===== src/rtl/serial_arith_pkg.sv =====
// serial_arith_pkg: shared state encoding and sizing helpers for the bit-serial arithmetic blocks.
package serial_arith_pkg;

    typedef enum logic [1:0] {IDLE, RUN, DONE} state_t;

    function automatic int cnt_width(input int w);
        return (w > 1) ? $clog2(w) : 1;
    endfunction

endpackage


===== src/rtl/full_subtractor.sv =====
// full_subtractor: one-bit difference and borrow, x - y - bin.
module full_subtractor (
    input  logic x,
    input  logic y,
    input  logic bin,
    output logic d,
    output logic bout
);

    assign d    = x ^ y ^ bin;
    assign bout = (~x & y) | (~(x ^ y) & bin);

endmodule


===== src/rtl/serial_subtractor.sv =====
// serial_subtractor: LSB-first bit-serial a - b with one borrow flop,
// streaming each difference bit and presenting the parallel result on done.
module serial_subtractor #(
    parameter int WIDTH = 8
) (
    input  logic             clk,
    input  logic             rst,
    input  logic             start,
    input  logic [WIDTH-1:0] a,
    input  logic [WIDTH-1:0] b,
    output logic             busy,
    output logic             diff_bit,
    output logic             diff_bit_valid,
    output logic [WIDTH-1:0] diff,
    output logic             borrow_out,
    output logic             overflow,
    output logic             done
);

    import serial_arith_pkg::*;

    localparam int CW = cnt_width(WIDTH);

    state_t           state;
    logic [WIDTH-1:0] a_sr;
    logic [WIDTH-1:0] b_sr;
    logic [WIDTH-1:0] diff_next;
    logic [CW-1:0]    cnt;
    logic             borrow;
    logic             a_msb;
    logic             b_msb;
    logic             d;
    logic             bout;

    full_subtractor u_fs (
        .x    (a_sr[0]),
        .y    (b_sr[0]),
        .bin  (borrow),
        .d    (d),
        .bout (bout)
    );

    if (WIDTH == 1) begin : g_narrow
        assign diff_next = d;
    end else begin : g_wide
        assign diff_next = {d, diff[WIDTH-1:1]};
    end

    assign diff_bit_valid = (state == RUN);
    assign diff_bit       = diff_bit_valid & d;

    always_ff @(posedge clk or posedge rst) begin
        if (rst) begin
            state      <= IDLE;
            a_sr       <= '0;
            b_sr       <= '0;
            diff       <= '0;
            cnt        <= '0;
            borrow     <= 1'b0;
            a_msb      <= 1'b0;
            b_msb      <= 1'b0;
            busy       <= 1'b0;
            done       <= 1'b0;
            borrow_out <= 1'b0;
            overflow   <= 1'b0;
        end else begin
            case (state)
                IDLE: if (start) begin
                    state      <= RUN;
                    a_sr       <= a;
                    b_sr       <= b;
                    a_msb      <= a[WIDTH-1];
                    b_msb      <= b[WIDTH-1];
                    cnt        <= '0;
                    borrow     <= 1'b0;
                    busy       <= 1'b1;
                    borrow_out <= 1'b0;
                    overflow   <= 1'b0;
                end
                RUN: begin
                    borrow <= bout;
                    a_sr   <= a_sr >> 1;
                    b_sr   <= b_sr >> 1;
                    diff   <= diff_next;
                    cnt    <= cnt + 1'b1;
                    // the bit shifted in on the last edge is the result MSB
                    if (cnt == CW'(WIDTH - 1)) begin
                        state      <= DONE;
                        done       <= 1'b1;
                        borrow_out <= bout;
                        overflow   <= (a_msb != b_msb) & (d != a_msb);
                    end
                end
                default: begin
                    state <= IDLE;
                    done  <= 1'b0;
                    busy  <= 1'b0;
                end
            endcase
        end
    end

endmodule


===== config.mk =====
export PLATFORM = asap7
export DESIGN_NAME = serial_subtractor
export DESIGN_NICKNAME = d
export VERILOG_FILES = /design/src/rtl/serial_arith_pkg.sv /design/src/rtl/full_subtractor.sv /design/src/rtl/serial_subtractor.sv
export SDC_FILE = /design/constraint.sdc
export NUM_CORES = 1
export LEC_CHECK = 0
export BUFFER_PORTS_ARGS = -buffer_cell BUFx4_ASAP7_75t_R
export CAP_MARGIN = 20
export CELL_PAD_IN_SITES_DETAIL_PLACEMENT = 1
export CELL_PAD_IN_SITES_GLOBAL_PLACEMENT = 1
export CORE_AREA = 2 2 10.1 10.3
export CORNER = BC
export CTS_CLUSTER_DIAMETER = 40
export DETAILED_ROUTE_END_ITERATION = 6
export DIE_AREA = 0 0 12.1 12.3
export MAX_ROUTING_LAYER = M5
export PLACE_DENSITY_LB_ADDON = 0.25
export SLEW_MARGIN = 10
export SYNTH_ARGS = -nofsm -noshare
export SYNTH_HDL_FRONTEND = slang
export SYNTH_SLANG_ARGS = --single-unit

===== constraint.sdc =====
# times in ps, capacitances in fF
create_clock -name clk -period 160 [get_ports clk]
set_input_delay 40 -clock clk [delete_from_list [all_inputs] [get_ports clk]]
set_output_delay 40 -clock clk [all_outputs]
set_load 2 [all_outputs]

# [Yosys cells after proc, flatten, opt, wreduce, memory -nomap -nowiden]
# Cells that the tools add are included.
[word_totals] inputBits=19 output_inout_bits=14 reg_bits=36
[classes] n_mux=19 n_addsub=1 n_bitwise=11 reduce_logical=8 eq_ne=6
[ops] op="$pmux W8 S2" n=2
[ops] op="$mux W8" n=2
[ops] op="$pmux W1 S2" n=5
[ops] op="$reduce_and A2 Y1" n=5
[ops] op="$pmux W3 S2" n=1
[ops] op="$mux W1" n=5
[ops] op="$and A1 B1 Y1" n=4
[ops] op="$mux W2" n=2
[ops] op="$not A1 Y1" n=4
[ops] op="$pmux W2 S2" n=1
[ops] op="$add A3 B1 Y3 const B" n=1
[ops] op="$eq A3 B3 Y1 const B" n=1
[ops] op="$mux W3" n=1
[ops] op="$reduce_and A3 Y1" n=1
[ops] op="$eq A2 B1 Y1 const B" n=1
[ops] op="$logic_not A2 Y1" n=1
[ops] op="$ne A1 B1 Y1" n=2
[ops] op="$ne A2 B1 Y1 const B" n=1
[ops] op="$ne A2 B2 Y1 const B" n=1
[ops] op="$reduce_bool A2 Y1" n=1
[ops] op="$xor A1 B1 Y1" n=2
[ops] op="$or A1 B1 Y1" n=1

# [Longest topological paths before layout]
# Gate-level depths: netlist of the first run.
[depth] word_depth=6 depth_mapped=7

# [Modules after synthesis]
# From an unflattened synthesis of the first run, not the netlist that was laid out.
[unflattened] hier_cells=183 area_unflattened_um2=26.302
[by_module_without_submodules] module="serial_subtractor" area_per_inst_um2=25.952 cells_each=180 n_inst=1 seq_area_each_um2=13.647
[by_module_without_submodules] module="full_subtractor" area_per_inst_um2=0.350 cells_each=3 n_inst=1 seq_area_each_um2=0.000

# [Worst setup path before layout of the first run]
# OpenSTA, ideal clock, no wires.
[synth_timing] path_type="register -> output" from="register b_sr[0]" to="output port diff_bit" path_stages_with_launch=4 n_path_buf=0 path_slack_ps=-19.9 t_arrival_ps=139.9 path_cell_list="DFFASRHQNx1 INVx1 FAx1 AND3x1"
[synth_via] elab_chain_cells=3
[synth_lines] item="start, declared" line_no="serial_subtractor.sv:26" rtl="logic [WIDTH-1:0] b_sr;"
[synth_lines] item="start signal, assigned" line_no="serial_subtractor.sv:83" rtl="b_sr <= b_sr >> 1;"
[synth_lines] item="$xor A1 B1 Y1 (2 in series)" line_no="full_subtractor.sv:10" rtl="assign d = x ^ y ^ bin;"
[synth_lines] item="net d" line_no="serial_subtractor.sv:32" rtl="logic d;"
[synth_lines] item="$and A1 B1 Y1" line_no="serial_subtractor.sv:50" rtl="assign diff_bit = diff_bit_valid & d;"
[synth_lines] item="end, declared" line_no="serial_subtractor.sv:12" rtl="output logic diff_bit,"
# The timed path passes the listed nets, and every way through them passes these cells.

# [Worst setup path after layout of the first run]
# Ends and elaborated chain as after synthesis.

==> flow_summary.yaml, run 1 <==
timing:
  finClkSkew_ps: 2.86
  fin_crit_sh: 1.34
  post-route-min-period_ps: 214
  rsz0062_at_grt: "yes"
  tns_ps: -275
  max-slew-margin-rel: 0.739
  tightestPinTransition_ps: 83.5
  fmax_mhz: 4670
  setup_viol: 23
  fin_ws_ps: -54.1
  hold_viol_final: 0
  slew_violations: 0
grt:
  grt_pass1_vias: 1968
  gr-total-overflow: 0
  grt_pass1_wl_um: 945
  grt_max_degree: 37
  groute.usage.overall: 0.0649
cts:
  cts_buffer_depth: 2
  numCtsBuffers: 5
  clock_latency_ps: 38
  cts_hold_buf: 0
  cts-root-buf: "BUFx2"
  htree_levels: 2
  clk_pin_slew_ps: 25
  cts_tree: "built"
  numClockSinks: 36
power:
  vdd_drop_max_mv: 11.9
  p_sw_frac: 0.352
  power_switching_mw: 0.829
  power_frac_comb: 0.596
  p_int_mw: 1.53
  power-per-cell-area_mw_per_mm2: 64900
  power.clock.fraction: 0.115
  p_leak_nw: 19.0
  seqPwrFrac: 0.289
floorplan:
  fp.coreArea_um2: 65.2
  dieArea_um2: 149
  initial_utilization: 0.400
  io-pin-count: 33
  die_y_um: 12.3
  fp-row-count: 30
  dieWidth_um: 12.1
synth:
  yosysTopAreaCellShare: 0.523
  avgSynthCellArea_um2: 0.146
  synthSimpleGateAreaFrac: 0.117
  synth_xor_area_frac: 0
  synth_comb_area_leader: "compound AO/OA/AOI/OAI gates"
  syn_area_um2: 26.1
  synth-seq-cells: 36
  synthArstFlopShare: 1.00
  synthTopCellsByArea: "DFFASRHQNx1, OR3x1, OA211x2, OA21x2, AOI21x1"
  seq_area_frac_synth: 0.523
  synthesis.instances: 179
  yosys_warnings: 1
  synthDistinctLibCells: 25
  yosysMostFrequentCell: "DFFASRHQNx1"
  synth_common_cells: "DFFASRHQNx1, INVx1, OR3x1"
  yosysTopAreaCell: "DFFASRHQNx1"
  synth-adder-area-share: 0.00783
  synth-compound-area-share: 0.250
  synth_flop_cell: "DFFASRHQNx1"
setup_path:
  worstSetupEndpointType: "output port"
  cp-start-kind: "register"
  worst-endpoint-arrival_ps: 174
  crit_type: "reg2out"
  critPathMaxFanout: 2
  worstPathRequired_ps: 120
route:
  drcViolationCount: 0
  drt_wl_total_um: 584
  wl_per_cell_um: 1.74
  num_vias: 1956
  drtAntennaViolNets: 0
  first_pass_iters: 4
  dr.first_iter.drc_count: 34
  detail_route.vias_per_cell: 5.84
status:
  outcome: "complete, but fails checks"
  violations: "setup timing"
flow_run:
  cap_violations: 0
layout:
  n_antenna_cell: 0
  synthToLayoutAreaGrowth_pct: 39.3
  post-route-util: 0.557
  num-nets-final: 294
  drive_above_1_share: 0.429
worst_hold_path:
  min_path_type: "in2reg"
place:
  globalplace.congestion: 0.584
  port_buffers: 32
  post-place-ws_ps: -11.7
  dp_hpwl_um: 408
## metrics by stage
step | cells | hold WS [ps] | total power [mW] | cell area [µm²]
after detailed placement | 314 | 38.8 | 1.95 | 33.5
after floorplan | 214 | 37.2 | 1.64 | 27.6
after global placement | 314 | 38.3 | 1.94 | 33.5
final | 335 | 18.9 | 2.36 | 36.3
after global routing | 335 | 16.5 | 2.45 | 36.3
after CTS | 332 | 18.3 | 2.33 | 35.9
## worst paths after layout
path,from,end,slack (ps),cells after the start
worst min register to register,a_sr[4]$_DFFE_PP0P_,a_sr[4]$_DFFE_PP0P_,39,1
min in group asynchronous,rst,b_sr[2]$_DFFE_PP0P_,29,3
worst min-delay path,a[7],a_msb$_DFFE_PP0P_,19,2
worst max-delay path,b_sr[0]$_DFFE_PP0P_,diff_bit,-54,4
worst max register to register,b_sr[0]$_DFFE_PP0P_,overflow$_DFFE_PP0P_,-14,6
max in group asynchronous,rst,borrow$_DFFE_PP0P_,107,3
## cell type report
class,count,area (µm²)
tie,36,1.57
fill,470,28.8
timing repair buffer,63,6.55
multi-input combinational,95,10.0
sequential,36,13.6
inverter,37,1.81
clock buffer,8,1.01
tap,60,1.75
## cell usage in the layout (no fill, tap or decap)
master,Yosys,routed
AO21x1,6,5
AO21x2,0,1
DFFASRHQNx1,36,36
OA211x2,15,15
OR2x2,1,1
AND2x2,2,1
NAND2x2,1,2
INVx3,1,2
INVx1,34,29
OA21x2,17,18
BUFx2,5,5
INVx5,0,1
AND2x4,0,1
NAND2x1,3,2
OAI22x1,1,1
AO32x1,3,3
BUFx12,0,2
INVx2,2,5
AND3x1,2,2
BUFx3,5,22
BUFx8,0,1
AO221x1,1,1
FAx1,1,1
OR3x1,21,21
AOI21x1,14,14
OAI21x1,2,2
BUFx6f,1,9
OR4x1,1,1
NOR2x1,3,3
BUFx4f,0,3
BUFx4,0,29
TIEHIx1,1,36
## per-layer routing
layer  part of all wire  wire length (µm)  vias up  track usage
M7                    0                 0        -            -
M6                    0                 0        0            -
M5                0.053                31        0       0.0223
M4                0.092                54       23       0.0243
M3                 0.48               279       83       0.0963
M2                 0.38               219     1101        0.101
M1                    -                 -      749            -
## power groups by stage
stage	Combinational [mW]	Clock [mW]	Sequential [mW]
2_1_floorplan	0.949	0	0.690
3_3_place_gp	1.24	0	0.699
3_5_place_dp	1.25	0	0.702
4_1_cts	1.37	0.276	0.680
5_1_grt	1.47	0.284	0.694
6_report	1.40	0.271	0.682
## repair_timing
item,CTS,global route
endpoints found under the setup margin,27,36
pin swaps,24,4
cloned,2,0
resized for setup,20,9
setup buffers,10,4
## flip-flops by register name, indices dropped and copies added (netlist names)
| signal | flops |
|---|---|
| busy | 1 |
| borrow | 1 |
| borrow_out | 1 |
| a_msb | 1 |
| done | 1 |
| cnt | 3 |
| b_msb | 1 |
| a_sr | 8 |
| state | 2 |
| b_sr | 8 |
| diff | 8 |
| overflow | 1 |
## worst max-delay path, stage by stage (launching register included)
cell	delay [ps]
DFFASRHQNx1	46
INVx1	14
FAx1	39
AND3x1	23
BUFx4f	14
## cells by family (layout without fill, tap and decap cells)
family	count (synthesis)	in the layout
other cells	1	36
fa+ha+maj	1	1
compound gates	59	60
buf+inv	48	108
flops	36	36
simple gates	34	34
No activity file was read; power rests on OpenSTA's default activity.
==> inputs of run 2 (changes only) <==
Settings changed: CORE_AREA 2 2 10.1 10.3 to 2 2 11 11.2, DIE_AREA 0 0 12.1 12.3 to 0 0 13 13.2.
==> flow_summary.yaml, run 2 (synthesis gave the netlist of run 1 again) <==
status:
  outcome: "complete, but fails checks"
  violations: "setup timing"
floorplan:
  initial_utilization: 0.329
  io-pin-count: 33
  dieArea_um2: 172
  fp-row-count: 33
  fp.coreArea_um2: 79.4
  die_y_um: 13.2
  dieWidth_um: 13
timing:
  max-slew-margin-rel: 0.730
  tightestPinTransition_ps: 86.5
  post-route-min-period_ps: 213
  setup_viol: 20
  slew_violations: 0
  fmax_mhz: 4690
  fin_ws_ps: -53.4
  tns_ps: -193
  hold_viol_final: 0
  fin_crit_sh: 1.33
  rsz0062_at_grt: "yes"
  finClkSkew_ps: 3.16
route:
  num_vias: 1945
  wl_per_cell_um: 1.71
  dr.first_iter.drc_count: 87
  detail_route.vias_per_cell: 5.74
  drtAntennaViolNets: 0
  drcViolationCount: 0
  drt_wl_total_um: 580
  first_pass_iters: 2
grt:
  gr-max-usage-layer: "M2"
  grt_pass1_wl_um: 941
  grt_pass1_vias: 1910
  use_m3: 0.0832
  gr-total-overflow: 0
  groute.usage.overall: 0.0560
  grtUsagem4: 0.0169
  grt_max_degree: 37
  use_m2: 0.0888
place:
  globalplace.congestion: 0.583
  port_buffers: 32
  dp_hpwl_um: 422
setup_path:
  worstPathRequired_ps: 120
  cp-start-kind: "register"
  worst-endpoint-arrival_ps: 173
  crit_type: "reg2out"
  worstSetupEndpointType: "output port"
  critPathMaxFanout: 2
layout:
  synthToLayoutAreaGrowth_pct: 38.5
  multi_input_area_um2: 9.84
  regArea_um2: 13.6
  mostFrequentLayoutCells: "DFFASRHQNx1, TIEHIx1, INVx1"
  num-nets-final: 293
  drive_above_1_share: 0.410
  fill_cells: 510
  reg.largest.list: "a_sr x8, b_sr x8, diff x8"
  n_antenna_cell: 0
flow_run:
  cap_violations: 0
cts:
  cts_tree: "built"
  clk_pin_slew_ps: 26
  numCtsBuffers: 5
  clock_latency_ps: 39
  cts_buffer_depth: 2
  cts-root-buf: "BUFx2"
  numClockSinks: 36
  cts_hold_buf: 0
  htree_levels: 2
power:
  p_leak_nw: 18.5
  vdd_drop_max_mv: 10.5
  p_int_mw: 1.46
  p_total_mw: 2.27
  power_switching_mw: 0.812
  seqPwrFrac: 0.299
  power.clock.fraction: 0.092
  power-per-cell-area_mw_per_mm2: 62900
  p_sw_frac: 0.357
  power_frac_comb: 0.609
worst_hold_path:
  min_path_type: "in2reg"
## run 2: cell count changes in the layout (fill, tap and decap cells not counted), sizes merged
cell  delta
BUF      -1
OA21     -1
## run 2: power by group through the flow
stage	sequential (mW)	combinational [mW]	clock [mW]
after floorplan	0.690	0.949	0
after global placement	0.695	1.26	0
after detailed placement	0.697	1.27	0
after CTS	0.682	1.35	0.213
after global routing	0.690	1.45	0.222
final	0.679	1.38	0.209
## run 2: layout make-up
cell class	instances	area share
tie	36	0.0436
tap	66	0.0533
inverter	37	0.0492
timing repair buffer	63	0.184
multi-input combinational	94	0.272
sequential	36	0.378
clock buffer	7	0.0198
## run 2: timing repair
| action | in CTS | in global routing |
|---|---|---|
| setup endpoints to repair | 21 | 25 |
| setup buffers | 6 | 4 |
| endpoints found under the hold margin | 0 | 0 |
| gates resized for setup | 18 | 6 |
| pin swaps | 18 | 18 |
| gates cloned | 1 | 1 |
## run 2: metrics by stage
stage / setup slack, ps / cell area (µm²) / util / std cells / hold slack (ps)
2_1_floorplan: -18.0 / 27.6 / - / 214 / 37.2
3_3_place_gp: -11.9 / 33.8 / 0.426 / 321 / 38.4
3_5_place_dp: -14.5 / 33.8 / 0.426 / 321 / 38.7
4_1_cts: -58.4 / 35.6 / 0.448 / 334 / 17.4
5_1_grt: -64.3 / 36.1 / 0.455 / 339 / 15.3
6_report: -53.4 / 36.1 / 0.455 / 339 / 18.2
## run 2: metal layers
layer / wire length, µm / vias up
M7: 0 / -
M2: 229 / 1095
M3: 279 / 76
M6: 0 / 0
M1: - / 744
M4: 40 / 30
M5: 31 / 0
## run 2: path summary, 6_finish.rpt
kind	start	endpoint	slack [ps]	cells past startpoint
worst max-delay path	b_sr[0]$_DFFE_PP0P_	diff_bit	-53	4
worst min-delay path	b[7]	b_msb$_DFFE_PP0P_	18	2
worst max register to register	state[0]$_DFFE_PP0P_	borrow_out$_DFFE_PP0P_	-16	5
worst min register to register	a_sr[3]$_DFFE_PP0P_	a_sr[3]$_DFFE_PP0P_	39	1
max in group asynchronous	rst	a_sr[6]$_DFFE_PP0P_	108	3
min in group asynchronous	rst	b_sr[1]$_DFFE_PP0P_	31	3
## run 2: worst max-delay path: stages (launching register included)
cell and delay, ps:
DFFASRHQNx1 48, INVx2 10, FAx1 38, AND3x1 23, BUFx4f 14
==> inputs of run 3 (changes only) <==
Settings changed: CORE_AREA 2 2 11 11.2 to 1 1 10 10.2, DIE_AREA 0 0 13 13.2 to 0 0 11 11.2, PLACE_DENSITY from default to 0.75, PLACE_DENSITY_LB_ADDON 0.25 to default.
==> flow_summary.yaml, run 3 (synthesis gave the netlist of run 1 again) <==
status:
  outcome: "complete, but fails checks"
  violations: "setup timing"
grt:
  gr-total-overflow: 0
  grt_max_degree: 37
  groute.usage.overall: 0.0756
  grt_pass1_vias: 1953
  grt_pass1_wl_um: 912
timing:
  fin_crit_sh: 1.38
  hold_viol_final: 0
  rsz0062_at_grt: "yes"
  tightestPinTransition_ps: 84.7
  slew_violations: 0
  post-route-min-period_ps: 221
  finClkSkew_ps: 2.90
  fin_ws_ps: -61.0
  holdWs_ps: 19.4
  fmax_mhz: 4530
  setup_viol: 30
  max-slew-margin-rel: 0.735
cts:
  cts_buffer_depth: 2
  clock_latency_ps: 39
  htree_levels: 2
  numClockSinks: 36
  cts_hold_buf: 0
  cts_tree: "built"
  numCtsBuffers: 5
  cts-root-buf: "BUFx2"
  clk_pin_slew_ps: 25
layout:
  n_antenna_cell: 0
  synthToLayoutAreaGrowth_pct: 43.8
  num-nets-final: 301
  drive_above_1_share: 0.429
  fin_area_um2: 37.5
  mostFrequentLayoutCells: "DFFASRHQNx1, TIEHIx1, INVx1"
  reg.largest.list: "a_sr x8, b_sr x8, diff x8"
route:
  wl_per_cell_um: 1.69
  detail_route.vias_per_cell: 5.85
  dr.first_iter.drc_count: 69
  drtAntennaViolNets: 0
  first_pass_iters: 4
  drt_wl_total_um: 587
  drcViolationCount: 0
  num_vias: 2037
floorplan:
  io-pin-count: 33
  fp.coreArea_um2: 79.9
  dieWidth_um: 11
  fp-row-count: 33
  initial_utilization: 0.327
  dieArea_um2: 123
  die_y_um: 11.2
power:
  power.clock.fraction: 0.081
  power-per-cell-area_mw_per_mm2: 65500
  p_leak_nw: 20.2
  seqPwrFrac: 0.277
  power_switching_mw: 0.864
  p_int_mw: 1.60
  vdd_drop_max_mv: 13.4
  power_frac_comb: 0.642
  p_sw_frac: 0.351
flow_run:
  cap_violations: 0
setup_path:
  critPathMaxFanout: 2
  crit_type: "reg2out"
  worst-endpoint-arrival_ps: 181
  worstPathRequired_ps: 120
  worstSetupEndpointType: "output port"
  cp-start-kind: "register"
place:
  post-place-ws_ps: -20.3
  dp_hpwl_um: 398
  port_buffers: 32
  globalplace.congestion: 0.527
  placed_area_um2: 33.5
worst_hold_path:
  min_path_type: "in2reg"
[run 3: path summary, 6_finish.rpt]
path	slack [ps]	cells after the start	to	start
min in group asynchronous	30	3	a_sr[1]$_DFFE_PP0P_	rst
max in group asynchronous	109	3	overflow$_DFFE_PP0P_	rst
min reg2reg	40	1	b_sr[3]$_DFFE_PP0P_	b_sr[3]$_DFFE_PP0P_
min	19	2	a_msb$_DFFE_PP0P_	a[7]
max reg2reg	-27	8	overflow$_DFFE_PP0P_	b_sr[0]$_DFFE_PP0P_
max	-61	5	diff_bit	b_sr[0]$_DFFE_PP0P_
[run 3: repair_timing]
item	in CTS	in global routing
pin swaps	12	10
gates resized for setup	26	16
setup buffers	12	7
cloned	2	1
endpoints found under the setup margin	20	30
[run 3: worst max-delay path, cell delays in order (launching register included)]
cell and delay [ps]:
DFFASRHQNx1 49, INVx2 11, FAx1 29, BUFx3 18, AND3x1 20, BUFx4f 14
[run 3: power by group through the flow]
stage	combinational (mW)	clock, mW	sequential (mW)
final	1.58	0.200	0.681
after global routing	1.64	0.212	0.690
after CTS	1.43	0.199	0.681
after detailed placement	1.24	0	0.700
after global placement	1.23	0	0.697
after floorplan	0.949	0	0.690
[run 3: stage by stage]
stage	power, mW	cells	util	TNS, ps
global route	2.54	348	0.470	-572
CTS	2.31	341	0.454	-260
detailed placement	1.94	319	0.420	-136
finish	2.46	348	0.470	-456
floorplan	1.64	214	-	-29.5
global placement	1.92	319	0.420	-124
[run 3: final cells by class]
| class | instances | area (µm²) |
|---|---|---|
| clock buffers | 8 | 0.685 |
| flip-flops and latches | 36 | 13.6 |
| inverters | 37 | 1.74 |
| tie cells | 36 | 1.57 |
| repair buffers | 71 | 8.05 |
| well taps | 66 | 1.92 |
| fillers | 515 | 42.4 |
| multi-input cells | 94 | 9.90 |
[run 3: metal layers]
metal	routed length, µm	up-vias	track usage	share of wire
M2	222	1166	0.125	0.38
M6	0	0	-	0
M5	21	0	0.0209	0.036
M4	39	27	0.0185	0.066
M7	0	-	-	0
M3	303	83	0.119	0.52
M1	-	761	-	-
